**config.mk**
```make
export PLATFORM = ihp-sg13g2
export DESIGN_NAME = div_avg_mc
export DESIGN_NICKNAME = d
export VERILOG_FILES = /design/src/rtl/mean_filter_pkg.sv /design/src/rtl/div_avg_ch.sv /design/src/rtl/div_avg_mc.sv
export SDC_FILE = /design/constraint.sdc
export NUM_CORES = 1
export LEC_CHECK = 0
export BUFFER_PORTS_ARGS = -buffer_cell sg13g2_buf_4
export CORE_ASPECT_RATIO = 2
export CORE_MARGIN = 25
export CORE_UTILIZATION = 70
export DETAILED_ROUTE_END_ITERATION = 12
export PLACE_DENSITY_LB_ADDON = 0.2
export SETUP_SLACK_MARGIN = 0.3
export SLEW_MARGIN = 20
export SYNTH_ARGS = -nofsm -noshare
export SYNTH_HDL_FRONTEND = slang
export SYNTH_HIERARCHICAL = 1
export SYNTH_SLANG_ARGS = --single-unit
```
**constraint.sdc**
```tcl
create_clock -name clk -period 7.92 [get_ports clk]
set_clock_uncertainty 0.1 [all_clocks]
set_input_delay 0.792 -clock clk [delete_from_list [all_inputs] [get_ports clk]]
set_output_delay 0.792 -clock clk [all_outputs]
set_load 0.02 [all_outputs]
```
**src/rtl/mean_filter_pkg.sv**
```systemverilog
// Shared elaboration-time helpers for the mean-filter chain.
// Purpose: derive the reciprocal-multiply constants used by the mean
// dividers. The package has no ports. It provides clog2, the fraction-bit
// count, the reciprocal, the rounding bias and the legal-kernel check.
package mean_filter_pkg;

    function automatic int clog2(input int v);
        int r;
        r = 0;
        while ((1 << r) < v) r++;
        return r;
    endfunction

    // One guard bit beyond IW + clog2(N) makes the reciprocal exact for
    // every sum below 2^IW + N.
    function automatic int avg_frac_bits(input int iw, input int ksz);
        return iw + clog2(ksz * ksz) + 1;
    endfunction

    // ceil(2^f / N)
    function automatic longint avg_recip(input int ksz, input int f);
        longint n;
        n = longint'(ksz * ksz);
        return ((longint'(1) << f) + n - 1) / n;
    endfunction

    // floor(N/2) turns the floor division into round-half-up.
    function automatic int avg_bias(input int ksz, input int rnd);
        return (rnd != 0) ? (ksz * ksz) / 2 : 0;
    endfunction

    function automatic bit ksz_legal(input int ksz);
        return (ksz % 2 == 1) && (ksz >= 3) && (ksz <= 15);
    endfunction

endpackage

```
**src/rtl/div_avg_ch.sv**
```systemverilog
// One channel of the mean divider: S1 bias add, S2 reciprocal multiply,
// S3 product register, S4 shift/saturate register.
// Ports:
//   clk, rst_n : clock, async active-low reset
//   vld[3:0]   : load enable of S1..S4 (shared across channels)
//   x          : kernel sum for this channel
//   q          : S4 quotient (saturated)
//   sat        : S3 content saturates; it is loaded into S4 when vld[3] is high
module div_avg_ch
    import mean_filter_pkg::*;
#(
    parameter int KSZ = 3,
    parameter int DW  = 8,
    parameter int IW  = 16,
    parameter int RND = 0
) (
    input  logic          clk,
    input  logic          rst_n,
    input  logic [3:0]    vld,
    input  logic [IW-1:0] x,
    output logic [DW-1:0] q,
    output logic          sat
);
    localparam int F  = avg_frac_bits(IW, KSZ);
    localparam int PW = IW + 1 + F + 1;
    localparam logic [PW-1:0] M    = PW'(avg_recip(KSZ, F));
    localparam logic [IW:0]   B    = (IW + 1)'(avg_bias(KSZ, RND));
    localparam logic [PW-1:0] QMAX = PW'((1 << DW) - 1);

    logic [IW:0]   s1;
    logic [PW-1:0] s2;
    logic [PW-1:0] s3;
    logic [PW-1:0] quo;

    assign quo = s3 >> F;
    assign sat = (quo > QMAX);

    always_ff @(posedge clk or negedge rst_n) begin
        if (!rst_n) begin
            s1 <= '0;
            s2 <= '0;
            s3 <= '0;
            q  <= '0;
        end else begin
            if (vld[0]) s1 <= {1'b0, x} + B;
            if (vld[1]) s2 <= PW'(s1) * M;
            if (vld[2]) s3 <= s2;
            if (vld[3]) q  <= sat ? '1 : quo[DW-1:0];
        end
    end

endmodule

```
**src/rtl/div_avg_mc.sv**
```systemverilog
// Pipelined multi-channel mean divider: dout = kernel sum / KSZ^2. It has a
// fixed 4-clock latency and accepts one sample per clock.
// Ports:
//   clk, rst_n             : clock, async active-low reset
//   din_vsync, din_hsync   : input field / line valid (hsync qualifies din)
//   din [CH*IW]            : per-channel sums, channel c at [c*IW +: IW]
//   dout_vsync, dout_hsync : syncs delayed by 4 clocks
//   dout [CH*DW]           : per-channel means, 0 while dout_hsync is low
//   ovf                    : sticky per-frame saturation flag
module div_avg_mc
    import mean_filter_pkg::*;
#(
    parameter int KSZ = 3,
    parameter int DW  = 8,
    parameter int IW  = 2 * DW,
    parameter int CH  = 1,
    parameter int RND = 0
) (
    input  logic             clk,
    input  logic             rst_n,
    input  logic             din_vsync,
    input  logic             din_hsync,
    input  logic [CH*IW-1:0] din,
    output logic             dout_vsync,
    output logic             dout_hsync,
    output logic [CH*DW-1:0] dout,
    output logic             ovf
);
    if (!ksz_legal(KSZ)) begin : g_bad_ksz
        $error("div_avg_mc: KSZ must be odd and within 3..15");
    end

    logic [3:0]       hs_d;
    logic [3:0]       vs_d;
    logic [CH-1:0]    sat;
    logic [CH*DW-1:0] dout_raw;
    logic             ovf_q;

    // Syncs are delayed unconditionally so that they act as the stage valids.
    always_ff @(posedge clk or negedge rst_n) begin
        if (!rst_n) begin
            hs_d <= '0;
            vs_d <= '0;
        end else begin
            hs_d <= {hs_d[2:0], din_hsync};
            vs_d <= {vs_d[2:0], din_vsync};
        end
    end

    for (genvar c = 0; c < CH; c++) begin : g_ch
        div_avg_ch #(
            .KSZ (KSZ),
            .DW  (DW),
            .IW  (IW),
            .RND (RND)
        ) u_ch (
            .clk   (clk),
            .rst_n (rst_n),
            .vld   ({hs_d[2:0], din_hsync}),
            .x     (din[c*IW +: IW]),
            .q     (dout_raw[c*DW +: DW]),
            .sat   (sat[c])
        );
    end

    // When a saturating S4 load and a field start fall in the same cycle,
    // the set takes priority.
    always_ff @(posedge clk or negedge rst_n) begin
        if (!rst_n) begin
            ovf_q <= 1'b0;
        end else if (hs_d[2] && (|sat)) begin
            ovf_q <= 1'b1;
        end else if (din_vsync && !vs_d[0]) begin
            ovf_q <= 1'b0;
        end
    end

    assign dout_hsync = hs_d[3];
    assign dout_vsync = vs_d[3];
    assign dout       = hs_d[3] ? dout_raw : '0;
    assign ovf        = ovf_q;

endmodule

```
; ---- Word level (Yosys, flattened, before mapping)
; Cells that the tools add are included.
[word_totals]
wordCells = 17
register_bits = 103
inputBits = 20
output_inout_bits = 11
[op_classes]
n_reduce_logical = 4
mux = 4
magnitude_cmp = 1
mul = 1
[op_table]
columns = operator, count
row1 = $mul 16x18->34 const B, 1
row2 = $mux 8, 2
row3 = $gt 14x8->1 const B, 1
row4 = $logic_and 1x1->1, 2
row5 = $mux 1, 2
row6 = $reduce_bool 2->1, 1
row7 = $logic_not 1->1, 1

; ---- Logic depth before layout (Yosys ltp)
; Gate-level depths: netlist (run 1).
[logic_depth]
ltp_word = 4
ltp_mapped = 22
mapped_depth_nobuf = 17

; ---- By module
; The synthesis (run 1) kept the hierarchy.
[modules_own_cells]
columns = module, seq_area_each_um2, cells_each, n_inst, area_each_um2
row1 = div_avg_ch, 2449.4, 1170, 1, 13873.8
row2 = div_avg_mc, 440.9, 21, 1, 544.3

; ---- Least setup slack after synthesis (run 1)
; Ideal clock, no wire load.
[synth_path]
path_type = register to register
startpoint = reg g_ch[0].u_ch.s1[4]
endpoint = reg g_ch[0].u_ch.s2[29]
stages_incl_launch_ff = 21
setup_time_ns = 0.118
arrival_time_ns = 2.471
synth_period_minus_slack_ns = 2.689
required_ns = 7.702
setup_slack_ns = 5.231
path_cell_list = dfrbpq_1 -> buf_8 -> nor2b_1 -> a21oi_1 -> a221oi_1 -> buf_2 -> xnor2_1 -> xor2_1 -> xnor2_1 -> xnor2_1 -> o21ai_1 -> and3_2 -> a21o_1 -> nand4_1 -> nand4_1 -> a221oi_1 -> buf_4 -> a21o_1 -> a21oi_1 -> xor2_1 -> mux2_1
[synth_between]
elab_chain_len = 1
[synth_lines]
columns = item, line_no
row1 = start: declaration, div_avg_ch.sv:30  ; logic [IW:0] s1;
row2 = start signal: assignment, div_avg_ch.sv:45  ; if (vld[0]) s1 <= {1'b0, x} + B;
row3 = $mul 16x18->34, div_avg_ch.sv:46  ; if (vld[1]) s2 <= PW'(s1) * M;
row4 = end signal: assignment, div_avg_ch.sv:46
row5 = end: declaration, div_avg_ch.sv:31  ; logic [PW-1:0] s2;
; Every way passes these cells.
; A chain may end at the register's enable or synchronous reset.

; ---- Final worst setup path (run 1)
[layout_path]
startpoint = reg g_ch[0].u_ch.s1[4]
endpoint = reg g_ch[0].u_ch.s2[31]
; The elaborated chain is that of the path after synthesis.

==> results of run 1 <==
stage by stage:
step           setup WS, ns  cell area [µm²]  hold WS, ns
2_1_floorplan         5.231            14420      0.08358
3_3_place_gp          4.334            14600      0.08833
3_5_place_dp          4.215            14600      0.08570
4_1_cts               4.204            15380      0.09863
5_1_grt               3.854            15380       0.1029
6_report              4.095            15380      0.09539
layout make-up:
type                       instances  share of cell area [%]
multi-input combinational        996                   67.36
clock inverter                     5                  0.1769
sequential                        59                   18.79
clock buffer                      17                   4.872
inverter                          50                   1.817
timing repair buffer             118                   6.984
cell families (layout without fill, tap and decap cells):
logic type	count (synthesis)	in the layout	synth area share [%]
multiplexers	30	30	3.775
AO/OA/AOI/OAI	342	342	23.65
buffers and inverters	136	190	8.104
XOR/XNOR	175	175	17.62
AND/OR/NAND/NOR	449	449	26.80
flip-flops	59	59	20.05
power by group through the flow:
stage                     clock (mW)  sequential (mW)  combinational (mW)
after floorplan                    0            0.525                1.20
after global placement             0            0.534                1.41
after detailed placement           0            0.538                1.45
after CTS                      0.435            0.537                1.46
after global routing           0.452            0.542                1.63
final                          0.432            0.537                1.49
Yosys cell counts, drive strengths merged, types with 3 or more instances:
cell	count
a21o	30
a21oi	102
a221oi	23
a22oi	23
and2	31
and3	13
buf	86
dfrbpq	59
inv	50
mux2	30
nand2	111
nand2b	35
nand3	45
nand4	12
nor2	98
nor2b	34
nor3	33
nor4	4
o21ai	164
or2	20
or3	7
or4	3
xnor2	133
xor2	42
registers in the layout (all words and copies together) (netlist names):
| register | cells |
|---|---|
| g_ch.u_ch/s1 | 16 |
| g_ch.u_ch/s2 | 13 |
| g_ch.u_ch/s3 | 13 |
| g_ch.u_ch/q | 8 |
| hs_d | 4 |
| vs_d | 4 |
| ovf | 1 |
layer usage:
layer | wire, µm | vias to the layer above | track usage [%]
Metal1 | - | 4215 | -
Metal2 | 16880 | 3901 | 33.58
Metal4 | 4783 | 10 | 1.961
Metal3 | 10440 | 616 | 12.21
Metal5 | 18 | - | 0
worst max-delay path, cell delays in order, from the launching register on:
cell      delay, ns
dfrbpq_1       0.20
buf_1          0.14
buf_1          0.20
buf_1          0.20
buf_1          0.20
nand2b_1       0.16
nor4_1         0.14
a221oi_1       0.16
xnor2_1        0.18
xor2_1         0.16
xnor2_1        0.17
xnor2_1        0.21
xnor2_1        0.21
nor2_1         0.10
o21ai_1        0.08
nand4_1        0.08
nand4_1        0.12
a221oi_1       0.42
a21o_1         0.22
a21oi_2        0.06
xnor2_1        0.10
mux2_1         0.12
path summary, 6_finish.rpt:
path                                    start                   to  slack [ns]
max                        g_ch[0].u_ch/s1[4]  g_ch[0].u_ch/s2[31]        4.09
min                                   vs_d[1]              vs_d[2]         0.1
min reg2reg                           vs_d[1]              vs_d[2]         0.1
max in group asynchronous               rst_n    g_ch[0].u_ch/q[1]        6.37
min in group asynchronous               rst_n  g_ch[0].u_ch/s1[12]        0.60
max reg2reg                g_ch[0].u_ch/s1[4]  g_ch[0].u_ch/s2[31]        4.09
==> qor.csv, run 1 <==
stage;metric;value;unit
power_and_ir_drop;Internal;1.416;mW
power_and_ir_drop;Power Density;159.6;nW/µm²
synth;synthesis warning total;4;
place;gpl congestion;0.5012;
layout;FILL cells;994;
clock_tree;clock buffer depth;2;
synth;post-synthesis sequential area ratio;20.05;%
timing;Max Fclk;0.2614;GHz
clock_tree;cts repair resizes;0;
place;post-DP HPWL;25720;µm
worst_setup_path;CP max FO;8;
layout;Ant. Diodes;0;
layout;post-layout util;76.16;%
detailed_routing;DRT iter0 DRCs;787;
timing;Final Setup Violations;0;
global_routing;Remaining Overflow, GRT;0;
detailed_routing;wire per inst;25.80;µm
detailed_routing;Antenna Violating Nets Remaining;0;
detailed_routing;vias per std cell;7.022;
layout;commonest non-fill, non-tap cell in the layout;o21ai_1;
floorplanning;Tap Cells;0;
worst_setup_path;Req. time, crit path;8.00;ns
detailed_routing;TritonRoute pass-1 iters;5;
power_and_ir_drop;Worst VDD drop;6.040;mV
global_routing;vias in the first global route;7646;
worst_setup_path;CP endpoint kind;register;
clock_tree;Clk Latency, worst-skew pair;0.30;ns
worst_hold_path;worst hold path cell count;0;
detailed_routing;WL final;32120;µm
layout;Layout Nets;1262;
clock_tree;clock sink total;59;
floorplanning;die area;38320;µm²
power_and_ir_drop;Sw Ratio;42.30;%
synth;top cell type's share of synthesized area;20.05;%
floorplanning;# rows;53;
global_routing;first-pass GRT wire length;50340;µm
synth;Avg Cell Area, Syn;12.11;µm²
clock_tree;CTS tree;built;
worst_setup_path;Setup CP Type;reg -> reg;
synth;cell area after synthesis;14420;µm²
layout;Register Area;2890;µm²
layout;Area growth syn-to-layout;6.669;%
worst_setup_path;r2r worst-path depth;21;
clock_tree;Clock Tree Root;buf_8;
place;placed cell count;1223;
layout;area of the multi-input gates;10360;µm²
synth;top cells by area, synth;dfrbpq_1, xnor2_1, o21ai_1, a21oi_1, nand2_1;
power_and_ir_drop;sequential fraction of design power;21.9;%
status;status;finished with violations;
worst_setup_path;CP Launch Type;register;
global_routing;gr usage total;11.23;%
layout;share of cells above drive strength 1;5.301;%
detailed_routing;# DRC;0;
global_routing;initial antenna violation count;0;
power_and_ir_drop;Lkg Pwr;387.4;nW
timing;max-slew violations;0;
timing;actual slew at the worst max-slew pin;0.4937;ns
timing;fin crit share;48.30;%
power_and_ir_drop;Logic pwr share;60.5;%
synth;Yosys cell types;38;
clock_tree;H-Tree Depth;4;
floorplanning;Initial Util;71.40;%
timing;total negative setup slack;0;ns
floorplanning;Die Span Y;253.0;µm
timing;Hold Vio Cnt, Final;0;
synth;Mapped Cells;1191;
timing;Slew HR;80.31;%
clock_tree;clock-pin slew on the worst setup and hold paths;0.03;ns
timing;Tmin final;3.825;ns
floorplanning;die width;151.5;µm
detailed_routing;routed vias;8742;
timing;max-fanout violation count;1;
global_routing;largest net degree at the start of global routing;17;
floorplanning;Top Ports;31;
status;violated checks;fanout limit;
timing;RSZ-0062 raised after global routing;false;
worst_hold_path;worst min path class;reg -> reg;
power_and_ir_drop;sw power;1.039;mW
layout;leading cell types in the layout, fill and taps excluded;o21ai_1, xnor2_1, nand2_1;
clock_tree;total setup buffers inserted after CTS;0;
floorplanning;Core ar.;20190;µm²
synth;Synth Register Bits;59;
clock_tree;CTS Hold Bufs;0;
worst_setup_path;CP Data Arrival Time;3.91;ns
layout;final std cells w/o fill;1245;
clock_tree;CTS Buf Count;17;
power_and_ir_drop;clock power share;17.6;%
synth;Mapped Nets;1211;
synth;Top FF cell, synth;dfrbpq_1;
power_and_ir_drop;Power Total;2.455;mW
synth;post-synth top area cell;dfrbpq_1;
place;PortBufs;30;
flow_run;max-cap viol count;0;
No activity file was read; power rests on OpenSTA's default activity.
==> run 2, diff against run 1 <==
--- a/config.mk
+++ b/config.mk
@@ -8,7 +8,7 @@
 export BUFFER_PORTS_ARGS = -buffer_cell sg13g2_buf_4
 export CORE_ASPECT_RATIO = 2
 export CORE_MARGIN = 25
-export CORE_UTILIZATION = 70
+export CORE_UTILIZATION = 65
 export DETAILED_ROUTE_END_ITERATION = 12
 export PLACE_DENSITY_LB_ADDON = 0.2
 export SETUP_SLACK_MARGIN = 0.3
==> constraint.sdc (replaced) <==
create_clock -name clk -period 3.7 [get_ports clk]
set_clock_uncertainty 0.1 [all_clocks]
set_input_delay 0.37 -clock clk [delete_from_list [all_inputs] [get_ports clk]]
set_output_delay 0.37 -clock clk [all_outputs]
set_load 0.02 [all_outputs]
==> qor.csv, run 2 (synthesis results as in run 1) <==
stage;metric;value;unit;change
global_routing;initial antenna violation count;0;;unchanged
global_routing;largest net degree at the start of global routing;17;;unchanged
layout;biggest regs;g_ch.u_ch/s1: 16 flops, g_ch.u_ch/s2: 13 flops, g_ch.u_ch/s3: 13 flops;;
power_and_ir_drop;Lkg Pwr;445.1;nW;+15%
timing;max-slew violations;0;;unchanged
worst_setup_path;Worst path depth;20;;-4.8%
timing;Slew HR;81.01;%;+0.70 points
layout;post-layout util;73.56;%;-2.6 points
worst_setup_path;critical path buffer and inverter count;4;;unchanged
detailed_routing;routed vias;9051;;+3.5%
timing;Final Setup Violations;0;;unchanged
power_and_ir_drop;Power Density;339.7;nW/µm²;+110%
worst_setup_path;Top Family by Delay on Critical Path;compound AO/OA/AOI/OAI gates;;
clock_tree;Clk Latency, worst-skew pair;0.29;ns;about the same
floorplanning;# rows;55;;+3.8%
floorplanning;die area;40480;µm²;+5.6%
timing;Hold WS;0.06702;ns;-0.02837 ns
clock_tree;clock buffer depth;2;;unchanged
clock_tree;H-Tree Depth;4;;unchanged
detailed_routing;Antenna Violating Nets Remaining;0;;unchanged
worst_setup_path;r2r worst-path depth;20;;-4.8%
worst_setup_path;Setup CP Type;reg -> reg;;
global_routing;grt peak-use layer;Metal2;;
worst_setup_path;R2R Path End;g_ch[0].u_ch/s2[33];;
layout;leading cell types in the layout, fill and taps excluded;o21ai_1, xnor2_1, buf_1;;
floorplanning;Die Span Y;260.6;µm;+3.0%
worst_setup_path;CP endpoint kind;register;;
timing;Hold Vio Cnt, Final;0;;unchanged
timing;RSZ-0062 raised after global routing;false;;
place;PortBufs;30;;unchanged
detailed_routing;TritonRoute pass-1 iters;5;;unchanged
place;post-DP HPWL;26550;µm;+3.2%
worst_setup_path;slowest CP cell;dfrbpq_1;;
worst_setup_path;Critical Path Sink;g_ch[0].u_ch/s2[33];;
place;placed cell count;1239;;+1.3%
status;violated checks;fanout limit;;
timing;max-fanout violation count;1;;unchanged
clock_tree;clock-pin slew on the worst setup and hold paths;0.03;ns;about the same
global_routing;first-pass GRT wire length;50330;µm;about the same
floorplanning;die width;155.3;µm;+2.5%
timing;Max Fclk;0.3071;GHz;+17%
layout;Layout Nets;1327;;+5.2%
global_routing;vias in the first global route;7648;;+0.026%
layout;Largest Register;g_ch.u_ch/s1;;
global_routing;Remaining Overflow, GRT;0;;unchanged
timing;total negative setup slack;0;ns;unchanged
floorplanning;Core ar.;21750;µm²;+7.7%
power_and_ir_drop;Power Total;5.436;mW;+120%
worst_setup_path;Crit. Startpoint;g_ch[0].u_ch/s1[5];;
layout;design area;16000;µm²;+4.0%
clock_tree;Clock Tree Root;buf_8;;
flow_run;max-cap viol count;0;;unchanged
global_routing;global routing usage on Metal3;12.42;%;+0.22 points
worst_setup_path;CP Data Arrival Time;3.34;ns;-0.57 ns
floorplanning;Tap Cells;0;;unchanged
detailed_routing;# DRC;0;;unchanged
timing;fin crit share;88.00;%;+40 points
detailed_routing;DRT iter0 DRCs;856;;+8.8%
global_routing;routing usage on Metal2;31.28;%;-2.3 points
power_and_ir_drop;Worst VDD drop;9.084;mV;+50%
clock_tree;CTS tree;built;;
worst_setup_path;Crit path largest cell delay;0.26;ns;-0.16 ns
timing;Tmin final;3.256;ns;-0.5694 ns
place;DP Area;14720;µm²;+0.82%
clock_tree;CTS Buf Count;17;;unchanged
status;status;finished with violations;;
layout;number of flip-flops in the largest register;16;;unchanged
global_routing;gr usage total;10.84;%;-0.39 points
worst_setup_path;Req. time, crit path;3.78;ns;-4.22 ns
detailed_routing;vias per std cell;6.909;;-1.6%
worst_setup_path;r2r setup slk;0.44;ns;-3.65 ns
place;gpl congestion;0.5615;;+12%
detailed_routing;wire per inst;25.55;µm;-0.99%
layout;Ant. Diodes;0;;unchanged
timing;Setup WS post-layout;0.4440;ns;-3.651 ns
worst_setup_path;CP max FO;8;;unchanged
floorplanning;Top Ports;31;;unchanged
layout;Area growth syn-to-layout;10.99;%;
worst_setup_path;CP Launch Type;register;;
detailed_routing;WL final;33470;µm;+4.2%
layout;share of cells above drive strength 1;7.939;%;+2.6 points
floorplanning;Initial Util;66.28;%;-5.1 points
clock_tree;clock sink total;59;;unchanged
timing;actual slew at the worst max-slew pin;0.4761;ns;-0.01759 ns
global_routing;Metal4 Use GR;1.906;%;-0.055 points
place;pre-CTS setup slack;0.2708;ns;-3.944 ns
worst_setup_path;reg-to-reg startpoint;g_ch[0].u_ch/s1[5];;
layout;commonest non-fill, non-tap cell in the layout;o21ai_1;;
worst_setup_path;crit-path cells;buf_2, nand2_2, o21ai_1, xnor2_1, buf_1, nand3_1, a22oi_1, or3_1, and2_1, xnor2_1, xnor2_1, buf_1, inv_1, a221oi_1, nand4_1, nand3_1, o21ai_1, a21oi_2, a21oi_1, a21o_1;;
worst_setup_path;CP most frequent cell;xnor2_1;;
layout;final std cells w/o fill;1310;;+5.2%
worst_hold_path;worst min path class;in -> reg;;
## run 2: cell count changes in the layout (fill, tap and decap cells not counted), sizes merged
cell	previous run	this run
buf	135	200
## run 2: per-layer routing
layer,wire length [µm],up-vias
Metal1,-,4347
Metal2,17650,4059
Metal3,10960,641
Metal4,4838,4
Metal5,20,-
## run 2: where the power goes
| group | switching, mW | internal (mW) |
|---|---|---|
| registers | 0.0682 | 1.08 |
| clock network | 0.262 | 0.650 |
| logic | 1.95 | 1.43 |
| total | 2.28 | 3.16 |
## run 2: what timing repair did
| action | in CTS | in global routing |
|---|---|---|
| cloned | 0 | 0 |
| setup buffers | 3 | 46 |
| hold buffers | 0 | 0 |
| pin swaps | 1 | 35 |
| setup endpoints to repair | 1 | 11 |
| gates resized for setup | 0 | 19 |
## run 2: final cells by class
| class | count | area, µm² |
|---|---|---|
| multi-input cells | 996 | 10390 |
| fillers | 1134 | 5752 |
| flip-flops and latches | 59 | 2890 |
| repair buffers | 183 | 1662 |
| clock buffers | 17 | 749.3 |
| inverters | 50 | 279.4 |
| clock inverters | 5 | 27.22 |
## run 2: worst min path at each step
stage                          from      end  slack (ns)  cells after the start
after detailed placement    vs_d[2]  vs_d[3]        0.09                      0
after global routing      din_vsync  vs_d[0]        0.05                      1
final                     din_vsync  vs_d[0]        0.07                      1
after floorplan             vs_d[1]  vs_d[2]        0.08                      0
after CTS                 din_vsync  vs_d[0]        0.06                      1
after global placement      vs_d[2]  vs_d[3]        0.09                      0
==> run 3, diff against run 2 <==
--- a/config.mk
+++ b/config.mk
@@ -8,7 +8,8 @@
 export BUFFER_PORTS_ARGS = -buffer_cell sg13g2_buf_4
 export CORE_ASPECT_RATIO = 2
 export CORE_MARGIN = 25
-export CORE_UTILIZATION = 65
+export CORE_UTILIZATION = 66
+export CTS_BUF_LIST = sg13g2_buf_2 sg13g2_buf_4 sg13g2_buf_8
 export DETAILED_ROUTE_END_ITERATION = 12
 export PLACE_DENSITY_LB_ADDON = 0.2
 export SETUP_SLACK_MARGIN = 0.3
==> qor.csv, run 3 (synthesis results as in run 1) <==
stage;metric;value;unit;change
clock_tree;CTS tree;built;;
clock_tree;Clk Latency, worst-skew pair;0.22;ns;-0.07 ns
global_routing;first-pass GRT wire length;50450;µm;+0.24%
worst_hold_path;hold_sp;vs_d[2];;
floorplanning;Tap Cells;0;;unchanged
worst_setup_path;r2r setup slk;0.42;ns;-0.03 ns
detailed_routing;Metal3 wire length;10870;µm;-0.82%
clock_tree;CTS Buf Count;17;;unchanged
global_routing;Remaining Overflow, GRT;0;;unchanged
power_and_ir_drop;Power Density;327.6;nW/µm²;-3.6%
clock_tree;CTS Hold Bufs;0;;unchanged
worst_setup_path;R2R Path End;g_ch[0].u_ch/s2[30];;
flow_run;max-cap viol count;0;;unchanged
worst_hold_path;worst hold path cell count;0;;-1
worst_setup_path;CP Launch Type;register;;
worst_setup_path;CP Data Arrival Time;3.28;ns;-0.06 ns
worst_hold_path;worst min path class;reg -> reg;;
timing;max-fanout violation count;1;;unchanged
timing;Hold WS;0.09115;ns;+0.02413 ns
timing;fin crit share;88.77;%;+0.77 points
detailed_routing;vias per std cell;6.870;;-0.57%
worst_setup_path;r2r worst-path depth;21;;+5.0%
power_and_ir_drop;Worst VDD drop;9.924;mV;+9.2%
status;status;finished with violations;;
timing;Tmin final;3.285;ns;+0.02858 ns
worst_setup_path;reg-to-reg startpoint;g_ch[0].u_ch/s1[11];;
worst_setup_path;Req. time, crit path;3.69;ns;-0.09 ns
layout;leading cell types in the layout, fill and taps excluded;o21ai_1, buf_1, xnor2_1;;
status;violated checks;fanout limit;;
timing;total negative setup slack;0;ns;unchanged
place;PortBufs;30;;unchanged
floorplanning;die width;154.5;µm;-0.52%
power_and_ir_drop;Lkg Pwr;411.9;nW;-7.5%
worst_setup_path;CP max FO;7;;-1
timing;actual slew at the worst max-slew pin;0.4607;ns;-0.01543 ns
detailed_routing;TritonRoute pass-1 iters;5;;unchanged
layout;area of the multi-input gates;10400;µm²;about the same
clock_tree;clock-pin slew on the worst setup and hold paths;0.03;ns;about the same
timing;max-slew violations;0;;unchanged
detailed_routing;Antenna Violating Nets Remaining;0;;unchanged
detailed_routing;DRT iter0 DRCs;806;;-5.8%
global_routing;initial antenna violation count;0;;unchanged
layout;biggest regs;g_ch.u_ch/s1: 16 flops, g_ch.u_ch/s2: 13 flops, g_ch.u_ch/s3: 13 flops;;
detailed_routing;# DRC;0;;unchanged
detailed_routing;WL final;33520;µm;+0.15%
timing;RSZ-0062 raised after global routing;true;;
place;gpl congestion;0.5374;;-4.3%
global_routing;gr usage total;11.06;%;+0.22 points
layout;FILL cells;1097;;-3.3%
worst_setup_path;crit-path cells;buf_2, buf_1, nor2_1, a21o_1, a221oi_1, buf_2, buf_1, nand3_1, o21ai_1, a21oi_1, xnor2_1, xnor2_1, nor2_1, a21o_1, a221oi_1, o21ai_1, nand3_1, o21ai_1, buf_1, xor2_1, a21oi_1;;
detailed_routing;Metal2 wire length;17200;µm;-2.5%
layout;Area growth syn-to-layout;9.224;%;
clock_tree;Clock Tree Root;buf_8;;
detailed_routing;routed vias;9130;;+0.87%
layout;Layout Nets;1346;;+1.4%
worst_setup_path;Crit path largest cell delay;0.21;ns;-0.05 ns
layout;share of cells above drive strength 1;7.976;%;+0.037 points
worst_setup_path;slowest CP cell;dfrbpq_1;;
layout;Ant. Diodes;0;;unchanged
floorplanning;Top Ports;31;;unchanged
place;post-DP HPWL;26740;µm;+0.74%
clock_tree;clock buffer depth;2;;unchanged
floorplanning;Core ar.;21160;µm²;-2.7%
timing;Hold Vio Cnt, Final;0;;unchanged
floorplanning;die area;40020;µm²;-1.1%
worst_setup_path;Setup CP Type;reg -> reg;;
clock_tree;H-Tree Depth;4;;unchanged
global_routing;largest net degree at the start of global routing;17;;unchanged
worst_setup_path;CP endpoint kind;register;;
detailed_routing;Metal4 wire len;5338;µm;+10%
layout;Register Area;2894;µm²;+0.13%
layout;Largest Register;g_ch.u_ch/s1;;
worst_hold_path;Hold EP;vs_d[3];;
floorplanning;Initial Util;68.13;%;+1.9 points
detailed_routing;wire per inst;25.22;µm;-1.3%
floorplanning;Die Span Y;259.0;µm;-0.61%
layout;post-layout util;74.42;%;+0.86 points
timing;Final Setup Violations;0;;unchanged
global_routing;vias in the first global route;7802;;+2.0%
timing;Slew HR;81.63;%;+0.62 points
clock_tree;clock sink total;59;;unchanged
layout;number of flip-flops in the largest register;16;;unchanged
timing;Max Fclk;0.3045;GHz;-0.87%
layout;commonest non-fill, non-tap cell in the layout;o21ai_1;;
floorplanning;# rows;54;;-1.8%
## run 3: timing repair
action / in CTS / in global routing
setup buffers: 6 / 61
endpoints found under the hold margin: 0 / 0
pin swaps: 4 / 43
resized for setup: 0 / 20
setup endpoints to repair: 9 / 12
cloned: 0 / 0
## run 3: final cells by class
cell class / instances / share of cell area, %
Multi-Input combinational cell: 996 / 66.04
Sequential cell: 59 / 18.38
Timing Repair Buffer: 202 / 11.08
Clock buffer: 17 / 2.546
Inverter: 50 / 1.786
Clock inverter: 5 / 0.1728
## run 3: how the worst max path moves through the flow
stage                         from  slack [ns]                  end
3_3_place_gp   g_ch[0].u_ch/s1[10]        0.19  g_ch[0].u_ch/s2[31]
2_1_floorplan   g_ch[0].u_ch/s1[4]        1.01  g_ch[0].u_ch/s2[29]
4_1_cts        g_ch[0].u_ch/s1[11]        0.31  g_ch[0].u_ch/s2[33]
3_5_place_dp   g_ch[0].u_ch/s1[10]        0.13  g_ch[0].u_ch/s2[31]
5_1_grt        g_ch[0].u_ch/s1[11]        0.22  g_ch[0].u_ch/s2[33]
6_report       g_ch[0].u_ch/s1[11]        0.42  g_ch[0].u_ch/s2[30]
## run 3: critical path: cells and delay by family (launching register included)
| kind | cells | cell delay (ns) |
|---|---|---|
| DFF | 1 | 0.21 |
| xor gates and xnor gates | 3 | 0.52 |
| buffers and inverters | 5 | 0.69 |
| AOI/OAI and AO/OA | 9 | 1.07 |
| and+or+nand+nor | 4 | 0.56 |
## run 3: per-stage QoR
stage / setup WS (ns) / power, mW / cell area [µm²] / std cells
after detailed placement: 0.1288 / 4.324 / 14740 / 1240
after global placement: 0.1931 / 4.238 / 14740 / 1240
final: 0.4154 / 5.160 / 15750 / 1329
after floorplan: 1.011 / 3.692 / 14420 / 1191
after CTS: 0.3063 / 4.913 / 15220 / 1268
after global routing: 0.2196 / 5.508 / 15750 / 1329
## run 3: routing by layer
metal	GRT usage, %	share of wire, %
Metal4	1.775	16
Metal5	0	0.32
Metal2	32.71	51
Metal3	12.52	32
## run 3: where the power goes
group	switching, mW	internal, mW	total [mW]
combinational	2.01	1.46	3.47
clock	0.205	0.338	0.543
sequential	0.0676	1.08	1.15
total	2.28	2.88	5.16
